This run uses the IHP SG13G2 PDK with a modified .lib file. The gates' delay, capacitance and power values were changed, so the results differ from those of the original IHP SG13G2. The other PDK files (.lef, .gds, wire RC) are unchanged.

## src/rtl/serial_adder_ctrl.sv

```systemverilog
//------------------------------------------------------------------------------
// +--------------------------------------------------------------------------+
// | Module      : serial_adder_ctrl                                          |
// | Description : Bit-serial adder. One full adder (two half-adder cells     |
// |               plus an OR gate) is reused once per bit, LSB first, under  |
// |               an IDLE/RUN/DONE controller. A result takes WIDTH cycles   |
// |               in RUN followed by a one-cycle DONE.                       |
// | Config      : `define SERIAL_ADDER_OVF_EN adds the ovf output            |
// |               (two's-complement overflow, registered with sum).          |
// | Ports       : clk    - clock, rising edge                                |
// |               rst_n  - asynchronous active-low reset                     |
// |               start  - request an addition (ignored while busy)          |
// |               a, b   - operands, captured on an accepted start           |
// |               busy   - high while the state is RUN                       |
// |               done   - one-cycle pulse when sum/carry become valid       |
// |               sum    - registered result, held until next completion     |
// |               carry  - registered carry out of the MSB                   |
// |               ovf    - (optional) signed overflow, held with sum         |
// | Revision    : 1.0 - initial release                                      |
// +--------------------------------------------------------------------------+
//------------------------------------------------------------------------------
`timescale 1ns/1ps
`default_nettype none

module serial_adder_ctrl #(
    parameter int WIDTH = 8
) (
    input  logic             clk,
    input  logic             rst_n,
    input  logic             start,
    input  logic [WIDTH-1:0] a,
    input  logic [WIDTH-1:0] b,
    output logic             busy,
    output logic             done,
    output logic [WIDTH-1:0] sum,
    output logic             carry
`ifdef SERIAL_ADDER_OVF_EN
    ,
    output logic             ovf
`endif
);

    localparam int            C_CW   = (WIDTH > 2) ? $clog2(WIDTH) : 1;
    localparam logic [C_CW-1:0] C_LAST = C_CW'(WIDTH - 1);

    typedef enum logic [1:0] {
        IDLE = 2'd0,
        RUN  = 2'd1,
        DONE = 2'd2
    } state_t;

    state_t r_state;
    state_t w_next_state;

    logic [WIDTH-1:0] r_a_sh;
    logic [WIDTH-1:0] r_b_sh;
    // Holds the WIDTH-1 sum bits already produced; the final bit comes
    // straight from the adder on the completing edge.
    logic [WIDTH-2:0] r_res_sh;
    logic [WIDTH-2:0] w_res_shifted;
    logic             r_c;
    logic [C_CW-1:0]  r_cnt;

    logic w_accept;
    logic w_last;

    // Full adder: two half-adder cells plus an OR gate.
    logic w_ha0_s;
    logic w_ha0_c;
    logic w_fa_s;
    logic w_ha1_c;
    logic w_fa_co;

    assign w_ha0_s = r_a_sh[0] ^ r_b_sh[0];
    assign w_ha0_c = r_a_sh[0] & r_b_sh[0];
    assign w_fa_s  = w_ha0_s ^ r_c;
    assign w_ha1_c = w_ha0_s & r_c;
    assign w_fa_co = w_ha0_c | w_ha1_c;

    assign w_last = (r_cnt == C_LAST);

    // New sum bits enter at the MSB of the partial-result register.
    generate
        if (WIDTH == 2) begin : g_res_narrow
            assign w_res_shifted = w_fa_s;
        end else begin : g_res_wide
            assign w_res_shifted = {w_fa_s, r_res_sh[WIDTH-2:1]};
        end
    endgenerate

    //--------------------------------------------------------------------------
    // FSM state register
    //--------------------------------------------------------------------------
    always_ff @(posedge clk or negedge rst_n) begin
        if (!rst_n) begin
            r_state <= IDLE;
        end else begin
            r_state <= w_next_state;
        end
    end

    //--------------------------------------------------------------------------
    // FSM next-state and outputs
    //--------------------------------------------------------------------------
    always_comb begin
        w_next_state = r_state;
        w_accept     = 1'b0;
        busy         = 1'b0;
        done         = 1'b0;
        case (r_state)
            IDLE: begin
                if (start) begin
                    w_accept     = 1'b1;
                    w_next_state = RUN;
                end
            end
            RUN: begin
                busy = 1'b1;
                if (w_last) begin
                    w_next_state = DONE;
                end
            end
            DONE: begin
                done = 1'b1;
                // A start here chains straight into the next operation.
                if (start) begin
                    w_accept     = 1'b1;
                    w_next_state = RUN;
                end else begin
                    w_next_state = IDLE;
                end
            end
            default: begin
                w_next_state = IDLE;
            end
        endcase
    end

    //--------------------------------------------------------------------------
    // Datapath
    //--------------------------------------------------------------------------
    always_ff @(posedge clk or negedge rst_n) begin
        if (!rst_n) begin
            r_a_sh   <= '0;
            r_b_sh   <= '0;
            r_res_sh <= '0;
            r_c      <= 1'b0;
            r_cnt    <= '0;
            sum      <= '0;
            carry    <= 1'b0;
`ifdef SERIAL_ADDER_OVF_EN
            ovf      <= 1'b0;
`endif
        end else if (w_accept) begin
            r_a_sh <= a;
            r_b_sh <= b;
            r_c    <= 1'b0;
            r_cnt  <= '0;
        end else if (r_state == RUN) begin
            r_a_sh   <= r_a_sh >> 1;
            r_b_sh   <= r_b_sh >> 1;
            r_res_sh <= w_res_shifted;
            r_c      <= w_fa_co;
            if (w_last) begin
                // Counter parks at 0 so it never wraps outside RUN.
                r_cnt <= '0;
                sum   <= {w_fa_s, r_res_sh};
                carry <= w_fa_co;
`ifdef SERIAL_ADDER_OVF_EN
                // r_c is the carry into the MSB at this step.
                ovf   <= r_c ^ w_fa_co;
`endif
            end else begin
                r_cnt <= r_cnt + C_CW'(1);
            end
        end
    end

endmodule

`default_nettype wire

```

## config.mk

```make
export PLATFORM = ihp-sg13g2
export DESIGN_NAME = serial_adder_ctrl
export DESIGN_NICKNAME = d
export VERILOG_FILES = /design/src/rtl/serial_adder_ctrl.sv
export SDC_FILE = /design/constraint.sdc
export NUM_CORES = 1
export LEC_CHECK = 0
export BUFFER_PORTS_ARGS = -buffer_cell sg13g2_buf_2
export CAP_MARGIN = 20
export CELL_PAD_IN_SITES_DETAIL_PLACEMENT = 2
export CELL_PAD_IN_SITES_GLOBAL_PLACEMENT = 2
export CORE_UTILIZATION = 43
export DETAILED_ROUTE_END_ITERATION = 8
export GPL_TIMING_DRIVEN = 0
export LIB_FILES = /design/modified/sg13g2_stdcell_typ_1p20V_25C.lib
export PLACE_DENSITY = 0.92
export SLEW_MARGIN = 20
export SYNTH_ARGS = -nofsm -noshare
export SYNTH_HDL_FRONTEND = slang
export SYNTH_SLANG_ARGS = --single-unit
```

## constraint.sdc

```tcl
create_clock -name clk -period 1.7 [get_ports clk]
set_input_delay 0.255 -clock clk [delete_from_list [all_inputs] [get_ports clk]]
set_output_delay 0.255 -clock clk [all_outputs]
set_load 0.1 [all_outputs]
```

## ihp-sg13g2_excerpts/config.mk

```make
# Excerpt of ihp-sg13g2/config.mk
# The design's config.mk overrides what is set with ?=.
export DONT_USE_CELLS += \
sg13g2_lgcp_1 \
sg13g2_sighold \
sg13g2_slgcp_1 \
sg13g2_dfrbp_2
export IO_PLACER_V ?= Metal2
export IO_PLACER_H ?= Metal3
export MIN_ROUTING_LAYER    ?= Metal2
export MAX_ROUTING_LAYER    ?= Metal5
```

## ihp-sg13g2_excerpts/tech.lef

```lef
# Excerpt of ihp-sg13g2/lef/sg13g2_tech.lef
LAYER Metal2
  TYPE ROUTING ;
  DIRECTION VERTICAL ;
  PITCH 0.48 ;
  WIDTH 0.20 ;
END Metal2
LAYER Metal3
  TYPE ROUTING ;
  DIRECTION HORIZONTAL ;
  PITCH 0.42 ;
  WIDTH 0.20 ;
END Metal3
LAYER Metal4
  TYPE ROUTING ;
  DIRECTION VERTICAL ;
  PITCH 0.48 ;
  WIDTH 0.20 ;
END Metal4
LAYER Metal5
  TYPE ROUTING ;
  DIRECTION HORIZONTAL ;
  PITCH 0.42 ;
  WIDTH 0.20 ;
END Metal5
# Excerpt of ihp-sg13g2/lef/sg13g2_stdcell.lef
SITE CoreSite
  CLASS CORE ;
  SIZE 0.48 BY 3.78 ;
END CoreSite
```

## ihp-sg13g2_excerpts/setRC.tcl

```tcl
# Excerpt of ihp-sg13g2/setRC.tcl
# Resistance in kohm and capacitance in pF, per um of wire. Final timing uses extracted values instead.
set_layer_rc -layer Metal2 -resistance 2.53519E-03 -capacitance 1.69121E-04
set_layer_rc -layer Metal3 -resistance 1.54329E-03 -capacitance 1.82832E-04
set_layer_rc -layer Metal4 -resistance 6.31424E-04 -capacitance 1.66454E-04
set_layer_rc -layer Metal5 -resistance 6.84051E-04 -capacitance 8.57431E-05
set_wire_rc -signal -resistance 2.07259E-03 -capacitance 1.73072E-04
set_wire_rc -clock -resistance 2.48603E-03 -capacitance 1.44812E-04
```

## ihp-sg13g2_excerpts/modified/cells.lib

```liberty
/* modified .lib (not the original values) */
/* Excerpt of the modified library that the flow read. It holds, for a selection of cell families,
   the type with the most instances after synthesis (run 1). Some cells of the worst setup path
   after layout (run 1) are included. Delay tables are given for some arcs of that path, cut to the
   rows and columns near its slews and loads. Of an arc's conditions, only those that set its delay
   on the path are kept. Further tables are examples, with their first few index points only.
   Everything else is left out. */
/* /design/modified/sg13g2_stdcell_typ_1p20V_25C.lib (modified) */
library (sg13g2_stdcell_typ_1p20V_25C) {
  delay_model : table_lookup;
  capacitive_load_unit (1,pf);
  leakage_power_unit : "1pW";
  time_unit : "1ns";
  voltage_unit : "1V";
  input_threshold_pct_fall : 50;
  input_threshold_pct_rise : 50;
  nom_voltage : 1.2;
  output_threshold_pct_fall : 50;
  output_threshold_pct_rise : 50;
  slew_lower_threshold_pct_fall : 20;
  slew_lower_threshold_pct_rise : 20;
  slew_upper_threshold_pct_fall : 80;
  slew_upper_threshold_pct_rise : 80;
  power_lut_template (POWER_7x7ds1) {
    variable_1 : input_transition_time;
    variable_2 : total_output_net_capacitance;
  }
  lu_table_template (TIMING_DELAY_7x7ds1) {
    variable_1 : input_net_transition;
    variable_2 : total_output_net_capacitance;
  }
  power_lut_template (passive_POWER_7x1ds1) {
    variable_1 : input_transition_time;
  }
  cell (sg13g2_a21oi_1) {
    area : 9.072;
    cell_leakage_power : 88.1473;
    pin (Y) {
      direction : "output";
      function : "!((A1*A2)+B1)";
      timing () {
        related_pin : "A1";
        timing_sense : negative_unate;
        timing_type : combinational;
        cell_rise (TIMING_DELAY_7x7ds1) {
          index_1 ("0.0186, 0.0966");
          index_2 ("0.001, 0.0234, 0.039");
          values ( \
            "0.0722417, 0.275203, 0.413853", \
            "0.111878, 0.325189, 0.464493" \
          );
        }
      }
    }
    pin (A1) {
      direction : "input";
      capacitance : 0.00313448;
    }
    pin (A2) {
      direction : "input";
      capacitance : 0.00317147;
    }
    pin (B1) {
      direction : "input";
      capacitance : 0.00299342;
    }
  }
  cell (sg13g2_and3_1) {
    area : 12.7008;
    cell_leakage_power : 92.3971;
    pin (X) {
      direction : "output";
      function : "(A*B*C)";
      timing () {
        related_pin : "A";
        timing_sense : positive_unate;
        timing_type : combinational;
        cell_rise (TIMING_DELAY_7x7ds1) {
          index_1 ("0.0186, 0.0966, 0.174");
          index_2 ("0.001, 0.0234, 0.039");
          values ( \
            "0.138447, 0.254882, 0.322585", \
            "0.187418, 0.30464, 0.372786", \
            "0.223067, 0.342653, 0.410833" \
          );
        }
      }
    }
    pin (A) {
      direction : "input";
      capacitance : 0.00243429;
    }
    pin (B) {
      direction : "input";
      capacitance : 0.00241383;
    }
    pin (C) {
      direction : "input";
      capacitance : 0.00242158;
    }
  }
  cell (sg13g2_buf_1) {
    area : 7.2576;
    pin (X) {
      direction : "output";
      function : "A";
      timing () {
        related_pin : "A";
        timing_sense : positive_unate;
        timing_type : combinational;
        cell_rise (TIMING_DELAY_7x7ds1) {
          index_1 ("0.0186, 0.0966");
          index_2 ("0.0234, 0.039, 0.0648");
          values ( \
            "0.108396, 0.149358, 0.21697", \
            "0.140274, 0.181302, 0.248809" \
          );
        }
      }
    }
    pin (A) {
      direction : "input";
      capacitance : 0.00215022;
    }
  }
  cell (sg13g2_buf_2) {
    area : 9.072;
    cell_leakage_power : 118.004;
    pin (X) {
      direction : "output";
      function : "A";
      timing () {
        related_pin : "A";
        timing_sense : positive_unate;
        timing_type : combinational;
        cell_rise (TIMING_DELAY_7x7ds1) {
          index_1 ("0.174, 0.3294");
          index_2 ("0.001, 0.0468");
          values ( \
            "0.110669, 0.179003", \
            "0.143624, 0.215934" \
          );
        }
      }
    }
    pin (A) {
      direction : "input";
      capacitance : 0.0024883;
    }
  }
  cell (sg13g2_buf_4) {
    area : 14.5152;
    pin (X) {
      direction : "output";
      function : "A";
      timing () {
        related_pin : "A";
        timing_sense : positive_unate;
        timing_type : combinational;
        cell_rise (TIMING_DELAY_7x7ds1) {
          index_1 ("0.0186, 0.0966, 0.174");
          index_2 ("0.001, 0.0936");
          values ( \
            "0.0666109, 0.137684", \
            "0.105808, 0.177993", \
            "0.133545, 0.208054" \
          );
        }
      }
    }
    pin (A) {
      direction : "input";
      capacitance : 0.00351704;
    }
  }
  cell (sg13g2_buf_8) {
    area : 23.5872;
    pin (X) {
      direction : "output";
      function : "A";
      timing () {
        related_pin : "A";
        timing_sense : positive_unate;
        timing_type : combinational;
        cell_rise (TIMING_DELAY_7x7ds1) {
          index_1 ("0.0186, 0.0966, 0.174");
          index_2 ("0.001, 0.1872");
          values ( \
            "0.0525182, 0.120988", \
            "0.0880578, 0.157633", \
            "0.111179, 0.182601" \
          );
        }
      }
    }
    pin (A) {
      direction : "input";
      capacitance : 0.00813749;
    }
  }
  cell (sg13g2_dfrbpq_1) {
    area : 48.9888;
    cell_leakage_power : 183.786;
    pin (Q) {
      direction : "output";
      function : "IQ";
      timing () {
        related_pin : "CLK";
        timing_sense : non_unate;
        timing_type : rising_edge;
        cell_fall (TIMING_DELAY_7x7ds1) {
          index_1 ("0.0186, 0.0966, 0.174");
          index_2 ("0.0234, 0.039");
          values ( \
            "0.2133, 0.248606", \
            "0.25179, 0.287235", \
            "0.277549, 0.312955" \
          );
        }
      }
    }
    pin (CLK) {
      direction : "input";
      capacitance : 0.0026035;
      internal_power () {
        rise_power (passive_POWER_7x1ds1) {
          index_1 ("0.0186, 0.0966");
          values ( \
            "0.00950025, 0.00916803" \
          );
        }
      }
    }
    pin (D) {
      direction : "input";
      capacitance : 0.00133444;
    }
    pin (RESET_B) {
      direction : "input";
      capacitance : 0.00478146;
    }
    ff (IQ,IQN) {
      clear : "RESET_B'";
      clocked_on : "CLK";
      next_state : "D";
    }
  }
  cell (sg13g2_inv_1) {
    area : 5.4432;
    cell_leakage_power : 34.0217;
    pin (Y) {
      direction : "output";
      function : "!(A)";
      timing () {
        related_pin : "A";
        timing_sense : negative_unate;
        timing_type : combinational;
        cell_rise (TIMING_DELAY_7x7ds1) {
          index_1 ("0.0186, 0.0966, 0.174");
          index_2 ("0.001, 0.0234");
          values ( \
            "0.0263228, 0.108668", \
            "0.0509868, 0.163045", \
            "0.0633079, 0.206118" \
          );
        }
      }
    }
    pin (A) {
      direction : "input";
      capacitance : 0.00392841;
    }
  }
  cell (sg13g2_mux2_1) {
    area : 18.144;
    cell_leakage_power : 100.999;
    pin (X) {
      direction : "output";
      function : "(!S*A0)+(S*A1)";
      timing () {
        related_pin : "S";
        timing_sense : negative_unate;
        timing_type : combinational;
        when : "(A0 * !A1)";
        cell_fall (TIMING_DELAY_7x7ds1) {
          index_1 ("0.0966, 0.174, 0.3294");
          index_2 ("0.001, 0.0234");
          values ( \
            "0.244229, 0.337956", \
            "0.274438, 0.367997", \
            "0.31777, 0.411463" \
          );
        }
      }
      internal_power () {
        related_pin : "S";
        rise_power (POWER_7x7ds1) {
          index_1 ("0.0186, 0.0966, 0.174");
          index_2 ("0.001, 0.0234, 0.039");
          values ( \
            "0.00508299, 0.00529613, 0.00531153", \
            "0.00503184, 0.00523417, 0.00526687", \
            "0.00501437, 0.00517705, 0.00521154" \
          );
        }
      }
    }
    pin (A0) {
      direction : "input";
      capacitance : 0.00367033;
    }
    pin (A1) {
      direction : "input";
      capacitance : 0.00380769;
    }
    pin (S) {
      direction : "input";
      capacitance : 0.00666641;
    }
  }
  cell (sg13g2_nand2_1) {
    area : 7.2576;
    cell_leakage_power : 43.8726;
    pin (Y) {
      direction : "output";
      function : "!(A*B)";
    }
    pin (A) {
      direction : "input";
      capacitance : 0.00297251;
    }
    pin (B) {
      direction : "input";
      capacitance : 0.00306746;
    }
  }
  cell (sg13g2_nand2b_1) {
    area : 9.072;
    pin (Y) {
      direction : "output";
      function : "!(!A_N*B)";
      timing () {
        related_pin : "B";
        timing_sense : negative_unate;
        timing_type : combinational;
        cell_rise (TIMING_DELAY_7x7ds1) {
          index_1 ("0.0186, 0.0966");
          index_2 ("0.001, 0.0234, 0.039");
          values ( \
            "0.0232795, 0.0805336, 0.119181", \
            "0.0465819, 0.119107, 0.158715" \
          );
        }
      }
    }
    pin (A_N) {
      direction : "input";
      capacitance : 0.00230945;
    }
    pin (B) {
      direction : "input";
      capacitance : 0.00311613;
    }
  }
  cell (sg13g2_nor3_1) {
    area : 9.072;
    cell_leakage_power : 74.1656;
    pin (Y) {
      direction : "output";
      function : "!(A+B+C)";
      timing () {
        related_pin : "A";
        timing_sense : negative_unate;
        timing_type : combinational;
        cell_rise (TIMING_DELAY_7x7ds1) {
          index_1 ("0.0186, 0.0966");
          index_2 ("0.001, 0.0234, 0.039");
          values ( \
            "0.109776, 0.394111, 0.589363", \
            "0.146346, 0.433267, 0.629131" \
          );
        }
      }
    }
    pin (A) {
      direction : "input";
      capacitance : 0.00403471;
    }
    pin (B) {
      direction : "input";
      capacitance : 0.00404983;
    }
    pin (C) {
      direction : "input";
      capacitance : 0.00388434;
    }
  }
  cell (sg13g2_o21ai_1) {
    area : 9.072;
    cell_leakage_power : 93.7136;
    pin (Y) {
      direction : "output";
      function : "!((A1+A2)*B1)";
      timing () {
        related_pin : "A1";
        timing_sense : negative_unate;
        timing_type : combinational;
        cell_rise (TIMING_DELAY_7x7ds1) {
          index_1 ("0.0186, 0.0966");
          index_2 ("0.001, 0.0234");
          values ( \
            "0.0588205, 0.196792", \
            "0.0839065, 0.225308" \
          );
        }
      }
      internal_power () {
        related_pin : "B1";
        rise_power (POWER_7x7ds1) {
          index_1 ("0.0186, 0.0966, 0.174");
          index_2 ("0.001, 0.0234");
          values ( \
            "0.00153626, 0.00200214", \
            "0.00139714, 0.00178803", \
            "0.00153165, 0.00165681" \
          );
        }
      }
    }
    pin (A1) {
      direction : "input";
      capacitance : 0.00380985;
    }
    pin (A2) {
      direction : "input";
      capacitance : 0.00377488;
    }
    pin (B1) {
      direction : "input";
      capacitance : 0.00362688;
    }
  }
  cell (sg13g2_or3_1) {
    area : 12.7008;
    cell_leakage_power : 43.8923;
    pin (X) {
      direction : "output";
      function : "(A+B+C)";
      timing () {
        related_pin : "A";
        timing_sense : positive_unate;
        timing_type : combinational;
        cell_rise (TIMING_DELAY_7x7ds1) {
          index_1 ("0.0186, 0.0966");
          index_2 ("0.001, 0.0234");
          values ( \
            "0.0703665, 0.144095", \
            "0.114932, 0.18909" \
          );
        }
      }
    }
    pin (A) {
      direction : "input";
      capacitance : 0.00311308;
    }
    pin (B) {
      direction : "input";
      capacitance : 0.00303316;
    }
    pin (C) {
      direction : "input";
      capacitance : 0.0028837;
    }
  }
  cell (sg13g2_xnor2_1) {
    area : 14.5152;
    cell_leakage_power : 85.6975;
    pin (Y) {
      direction : "output";
      function : "!(A^B)";
      timing () {
        related_pin : "A";
        timing_sense : non_unate;
        timing_type : combinational;
        cell_rise (TIMING_DELAY_7x7ds1) {
          index_1 ("0.0186, 0.0966");
          index_2 ("0.001, 0.0234");
          values ( \
            "0.0582038, 0.199464", \
            "0.0876734, 0.233884" \
          );
        }
      }
    }
    pin (A) {
      direction : "input";
      capacitance : 0.00528448;
    }
    pin (B) {
      direction : "input";
      capacitance : 0.00478301;
    }
  }
}
```

The following results are with the modified .lib, not the original.
* Cells and area after synthesis (run 1), for the excerpt's cell types *
cells by type
  cell type                      number  area of all instances (um^2)
  dfrbpq_1                       38      1,861.6
  mux2_1                         36      653.2
  o21ai_1                        7       63.5
  nand2_1                        5       36.3
  inv_1                          5       27.2
  a21oi_1                        4       36.3
  buf_2                          3       27.2
  nor3_1                         3       27.2
  buf_8                          2       47.2
  buf_4                          2       29.0
  xnor2_1                        2       29.0
  nand2b_1                       2       18.1
  and3_1                         1       12.7
  or3_1                          1       12.7
  types not in the excerpt (10)  14      141.4
  all cells                      125     3,022.7

* Slew, load and delay along the final worst setup path (run 1) *
Extracted parasitics: loads include the wires, and delays are computed at the effective capacitance, not at the whole load.

start of the path
  kind = flip-flop to flip-flop
  launch clock arrival = 0.2082 ns

arc by arc
  cell type  timing arc  edges       input wire delay (ns)  slew at the input (ns)  output load (pF)  cell delay (ns)  output arrival (ns)
  dfrbpq_1   CLK->Q      rise->fall  0.0000                 0.0349                  0.0248            0.2243           0.4325
  nand2b_1   B->Y        fall->rise  0.0004                 0.0836                  0.0046            0.0538           0.4867
  buf_4      A->X        rise->rise  0.0000                 0.0399                  0.0466            0.1121           0.5988
  buf_8      A->X        rise->rise  0.0005                 0.0578                  0.0226            0.0783           0.6776
  buf_1      A->X        rise->rise  0.0001                 0.0245                  0.0615            0.2096           0.8873
  buf_2      A->X        rise->rise  0.0018                 0.2391                  0.0232            0.1583           1.0474
  buf_1      A->X        rise->rise  0.0002                 0.0593                  0.0511            0.1975           1.2451
  mux2_1     S->X        rise->fall  0.0005                 0.1999                  0.0040            0.2941           1.5397

end of the path
  arrival = 1.5398 ns
  required time = 1.7848 ns
  setup slack = 0.2450 ns

The following results are with the modified .lib, not the original.
==> results_dict.tcl, run 1 <==
set metrics [dict create \
    dpl.cell_count 167 \
    dr_total_vias 1026 \
    cts.path.max_buffers 2 \
    chipWidth_um 119 \
    wirelength_um 5320 \
    drtPass1Iterations 4 \
    path_delay_family "buffers and inverters" \
    cts-resized-gates 0 \
    tns_ns 0 \
    clock-sinks 38 \
    period_share_pct 85.6 \
    yosysTopAreaCellShare_pct 61.6 \
    cts_hold_buf 0 \
    syn_to_final_growth_pct 16.7 \
    numCtsBuffers 9 \
    crit_buf_inv 5 \
    hp-class "in -> reg" \
    hold_slack_ns 0.205 \
    swShare_pct 35.8 \
    ys.flop_type "dfrbpq_1" \
    status "complete, no violations" \
    initial_utilization_pct 45.6 \
    power_density_nw_per_um2 884 \
    max_freq_mhz 687 \
    crit_slowest_cell "mux2_1" \
    slowest_delay_ns 0.29 \
    clk_latency_ns 0.21 \
    antenna_left 0 \
    die_height_um 119 \
    taps 0 \
    dp_hpwl_um 4080 \
    layout.nets 197 \
    irDropWorstVdd_mv 3.72 \
    finalHoldViolations 0 \
    syn_area_per_cell_um2 24.2 \
    ys_warn_count 1 \
    min_path_cells 3 \
    synth_cells 125 \
    core_area_um2 6630 \
    p_clk_share_pct 10.5 \
    grt_pass1_vias 1227 \
    antennaDiodeCount 0 \
    fin_cells 178 \
    grt_pass1_wl_um 8470 \
    io_buffers 29 \
    grt_overflow 0 \
    drive_gt1_share_pct 27.5 \
    cp_max_fo 8 \
    die_area_um2 14100 \
    fin_util_pct 53.2 \
    fillers 383 \
    netlist_area_um2 3020 \
    regArea_um2 1860 \
    finalMaxSlewViolations 0 \
    grt_use_total_pct 5.78 \
    rsz0062_at_grt "no" \
    htree_levels 3 \
    drc 0 \
    p_switching_mw 1.12 \
    cp-start-kind "flop" \
    cts_setup_buffers 0 \
    leakage_nw 141 \
    drt-wirelength-per-cell_um 29.9 \
    vias_per_cell 5.76 \
    antenna_found_initial 0 \
    cts_root_buf "buf_4" \
    intPower_mw 2.00 \
    crit_path_end_kind "flop" \
    crit_type "reg -> reg" \
    yosysMostFrequentCell "dfrbpq_1" \
    yosysSeqAreaShare_pct 61.6 \
    synth_top_area_cell "dfrbpq_1" \
    period_needed_ns 1.45 \
    worstRegToRegCells 7 \
    worst_pin_slew_ns 0.254 \
    seq_power_share_pct 54.7 \
    worstPathCellList "nand2b_1 > buf_4 > buf_8 > buf_1 > buf_2 > buf_1 > mux2_1" \
    clk_pin_slew_worst_paths_ns 0.04 \
    finalSetupViolCount 0 \
    gp_congestion 0.495 \
    synth_seq_cells 38 \
    synth.area.top_cells "dfrbpq_1, mux2_1, o21ai_1, buf_8, a21oi_1" \
    cpMostUsedCell "buf_1" \
    syn_nets 144 \
    drv_fanout 0 \
    io_pins 30 \
    maxCapViolCount 0 \
    required_ns 1.78 \
    crit_arrival_ns 1.54 \
    tritoncts "built" \
    cp.depth 7 \
    fin_skew_ns 0.00309 \
    grt_max_degree 9 \
    multi_input_area_um2 1020 \
    rows 21 \
    drtIter0Drc 31 \
    synth_cell_types 24 \
    netlist_top_cells_count "dfrbpq_1, mux2_1, o21ai_1" \
    combPwrFrac_pct 34.9 \
    maxSlewHeadroom_pct 89.9 \
]
power groups by stage:
stage | sequential, mW | clock (mW) | combinational (mW)
floorplan | 1.99 | 0 | 0.542
global placement | 1.69 | 0 | 1.03
detailed placement | 1.72 | 0 | 1.10
CTS | 1.71 | 0.338 | 1.11
global route | 1.74 | 0.381 | 1.19
finish | 1.71 | 0.326 | 1.09
worst paths after layout:
| path | start | end | slack (ns) |
|---|---|---|---|
| hold reg to reg | r_a_sh[1]$_DFFE_PN0P_ | r_a_sh[1]$_DFFE_PN0P_ | 0.32 |
| setup / recovery | r_state[0]$_DFFE_PN0P_ | r_res_sh[1]$_DFFE_PN0P_ | 0.25 |
| max in group asynchronous | rst_n | sum[5]$_DFFE_PN0P_ | 0.97 |
| hold / removal | a[7] | r_a_sh[7]$_DFFE_PN0P_ | 0.21 |
| min in group asynchronous | rst_n | r_b_sh[0]$_DFFE_PN0P_ | 0.34 |
| setup reg to reg | r_state[0]$_DFFE_PN0P_ | r_res_sh[1]$_DFFE_PN0P_ | 0.25 |
metal layers:
layer | global-route usage [%] | wire (um) | vias to the layer above
Metal3 | 9.08 | 2370 | 6
Metal2 | 14.6 | 2890 | 448
Metal1 | - | - | 572
Metal4 | 0.101 | 63 | 0
Metal5 | 0 | 0 | -
cells in the final DEF, fill, tap and decap left out, types with 2 or more instances in the layout:
cell type   n
mux2_1     36
a22oi_1     3
nand2b_1    2
buf_8       2
a21oi_1     4
dfrbpq_1   38
nand2_1     5
buf_1      13
xnor2_1     2
nor2_1      3
o21ai_1     7
inv_1       5
buf_2      34
buf_4      11
nor3_1      3
registers in the layout, indices dropped and copies added (netlist names):
signal / count
carry: 1
sum: 8
r_state: 2
r_res_sh: 7
r_b_sh: 8
r_a_sh: 8
r_c: 1
r_cnt: 3
tightest hold or removal path, stage by stage:
cell,delay (ns)
buf_2,0.05
nand2_1,0.03
o21ai_1,0.04
cell families after synthesis:
logic type / Yosys count / share of synthesized area [%]
DFF: 38 / 61.6
muxes: 36 / 21.6
and+or+nand+nor: 20 / 6.00
AOI/OAI and AO/OA: 15 / 4.80
buffers and inverters: 13 / 4.56
xor gates and xnor gates: 3 / 1.44
area by class of cell:
cell class,count,area share (%)
Clock buffer,11,4.22
Timing Repair Buffer,42,10.1
Sequential cell,38,52.8
Inverter,6,0.977
Buffer,7,2.93
Multi-Input combinational cell,74,29.0
stage by stage:
stage | instance area [um2] | setup WS, ns | power, mW
floorplan | 3020 | 0.338 | 2.53
global placement | 3290 | 0.602 | 2.73
detailed placement | 3380 | 0.241 | 2.82
CTS | 3530 | 0.228 | 3.16
global route | 3530 | 0.137 | 3.30
finish | 3530 | 0.245 | 3.12
(Power assumes the default switching activity.)
==> run 2: changes to the inputs <==
--- a/config.mk
+++ b/config.mk
@@ -5,16 +5,17 @@
 export SDC_FILE = /design/constraint.sdc
 export NUM_CORES = 1
 export LEC_CHECK = 0
+export ABC_AREA = 1
 export BUFFER_PORTS_ARGS = -buffer_cell sg13g2_buf_2
 export CAP_MARGIN = 20
 export CELL_PAD_IN_SITES_DETAIL_PLACEMENT = 2
 export CELL_PAD_IN_SITES_GLOBAL_PLACEMENT = 2
-export CORE_UTILIZATION = 43
+export CORE_UTILIZATION = 39
 export DETAILED_ROUTE_END_ITERATION = 8
 export GPL_TIMING_DRIVEN = 0
 export LIB_FILES = /design/modified/sg13g2_stdcell_typ_1p20V_25C.lib
 export PLACE_DENSITY = 0.92
-export SLEW_MARGIN = 20
+export SLEW_MARGIN = 25
 export SYNTH_ARGS = -nofsm -noshare
 export SYNTH_HDL_FRONTEND = slang
 export SYNTH_SLANG_ARGS = --single-unit
The following results are with the modified .lib, not the original.
==> run 2 against run 1 <==
Clock skew is 0.0015 ns higher; setup slack better by 0.021 ns; core utilization fell by 5.7 points; clock-buffer cell count unchanged; cell count up 49%; via count up 42%; synthesized cell count increased by 68%; clock power up 4%; register-to-register slack improved by 0.15 ns.
==> results_dict.tcl, run 2 <==
set metrics [dict create \
    synth_seq_cells 38 \
    final_common_cell "nand2_1" \
    rr_endpoint "sum[2]$_DFFE_PN0P_" \
    core_area_um2 7850 \
    netlist_area_um2 3210 \
    fin_skew_ns 0.00463 \
    period_needed_ns 1.43 \
    status "complete, no violations" \
    crit_slowest_cell "dfrbpq_1" \
    io_buffers 29 \
    drc 0 \
    taps 0 \
    worst_slack_ns 0.266 \
    fillers 514 \
    synth_cell_types 14 \
    drtPass1Iterations 4 \
    crit_arrival_ns 1.18 \
    initial_utilization_pct 40.9 \
    grt_use_total_pct 6.21 \
    grt_pass1_vias 1686 \
    die_height_um 126 \
    yosysMostFrequentCell "nand2_1" \
    cpMostUsedCell "buf_2" \
    slowest_delay_ns 0.20 \
    clock-sinks 38 \
    antenna_left 0 \
    finalSetupViolCount 0 \
    grt_max_degree 9 \
    cts_root_buf "buf_4" \
    rsz0062_at_grt "no" \
    drive_gt1_share_pct 19.2 \
    yosysSeqAreaShare_pct 58.0 \
    place_area_um2 3580 \
    syn_area_per_cell_um2 15.3 \
    tritoncts "built" \
    worstRegToRegCells 10 \
    crit_path_end_kind "output port" \
    hold_path_end "r_a_sh[7]$_DFFE_PN0P_" \
    layout.nets 284 \
    worst_pin_slew_ns 0.250 \
    required_ns 1.44 \
    cts_hold_buf 0 \
    rrSetupSlack_ns 0.40 \
    wirelength_um 6320 \
    worstPathCellList "inv_1 > nand2_1 > buf_4 > buf_1 > inv_2 > buf_2 > buf_2" \
    period_share_pct 84.4 \
    numCtsBuffers 9 \
    syn_to_final_growth_pct 16.2 \
    ys.flop_type "dfrbpq_1" \
    cts-resized-gates 0 \
    maxCapViolCount 0 \
    power_density_nw_per_um2 841 \
    yosysTopAreaCellShare_pct 58.0 \
    antenna_found_initial 0 \
    rows 23 \
    synth.area.top_cells "dfrbpq_1, nand2_1, o21ai_1, inv_1, nand2b_1" \
    finalHoldViolations 0 \
    synth_cells 210 \
    cp_max_fo 8 \
    cts.path.max_buffers 2 \
    dr_total_vias 1458 \
    irDropWorstVdd_mv 7.98 \
    io_pins 30 \
    syn_nets 229 \
    clk_pin_slew_worst_paths_ns 0.04 \
    vias_per_cell 5.50 \
    htree_levels 3 \
    ys_warn_count 1 \
    synth_top_area_cell "dfrbpq_1" \
    drtIter0Drc 40 \
    clk_latency_ns 0.21 \
    r2r_start "r_state[1]$_DFFE_PN0P_" \
    worstHoldStart "a[7]" \
    pre_cts_ws_ns 0.394 \
    chipWidth_um 126 \
    drt-wirelength-per-cell_um 23.9 \
    hp-class "in -> reg" \
    grt_overflow 0 \
    gp_congestion 0.467 \
    max_freq_mhz 697 \
    drv_fanout 0 \
    cp-start-kind "flop" \
    dp_hpwl_um 4670 \
    leakage_nw 183 \
    netlist_top_cells_count "nand2_1, dfrbpq_1, o21ai_1" \
    dpl.cell_count 254 \
    fin_cells 265 \
    min_path_cells 3 \
    tns_ns 0 \
    finalMaxSlewViolations 0 \
    final_cell_area_um2 3730 \
    crit_type "reg -> out" \
    layout_common_cells "nand2_1, dfrbpq_1, buf_2" \
    report.power.total_mw 3.13 \
    reg.largest.list "r_a_sh x8, r_b_sh x8, sum x8" \
    grt_pass1_wl_um 10500 \
    maxSlewHeadroom_pct 90.0 \
    cts_setup_buffers 0 \
    die_area_um2 15800 \
    antennaDiodeCount 0 \
]
[run 2: cell type report]
type                            instances  area [um2]  area share (%)
Buffer                                  7        85.3            2.29
Clock buffer                           11         149            3.99
Timing Repair Buffer                   44         372            9.98
Sequential cell                        38        1860            49.9
Multi-Input combinational cell        135        1090            29.1
Inverter                               30         176            4.72
[run 2: logic make-up after synthesis]
family	count (synthesis)	synth area share, %
AND/OR/NAND/NOR	106	25.6
AO/OA/AOI/OAI	29	8.20
buffers and inverters	37	8.14
flip-flops	38	58.0
[run 2: worst max-delay path by stage]
stage	startpoint	to	depth (start not counted)
CTS	r_state[1]$_DFFE_PN0P_	busy	7
global placement	r_state[0]$_DFFE_PN0P_	busy	5
floorplan	r_state[0]$_DFFE_PN0P_	sum[5]$_DFFE_PN0P_	6
finish	r_state[1]$_DFFE_PN0P_	busy	7
detailed placement	r_state[1]$_DFFE_PN0P_	sum[2]$_DFFE_PN0P_	10
global route	r_state[1]$_DFFE_PN0P_	busy	7
[run 2: power breakdown]
part | switching (mW) | internal [mW]
clock network | 0.199 | 0.141
registers | 0.136 | 1.50
logic | 0.879 | 0.276
total | 1.21 | 1.92
[run 2: layer usage]
metal   GRT usage (%)  wire length (um)  part of all wire [%]
Metal4              0                14                  0.22
Metal2           16.6              3620                    57
Metal3           9.18              2680                    42
Metal5              0                 0                     0
[run 2: metrics by stage]
step	hold WS, ns	util (%)
2_1_floorplan	0.264	-
3_3_place_gp	0.273	44.2
3_5_place_dp	0.274	45.6
4_1_cts	0.204	47.5
5_1_grt	0.196	47.5
6_report	0.206	47.5
[run 2: worst max-delay path, delay by kind of cell, from the launching register on]
family	cells	cell delay (ns)
buf+inv	6	0.72
flops	1	0.20
simple gates	1	0.05
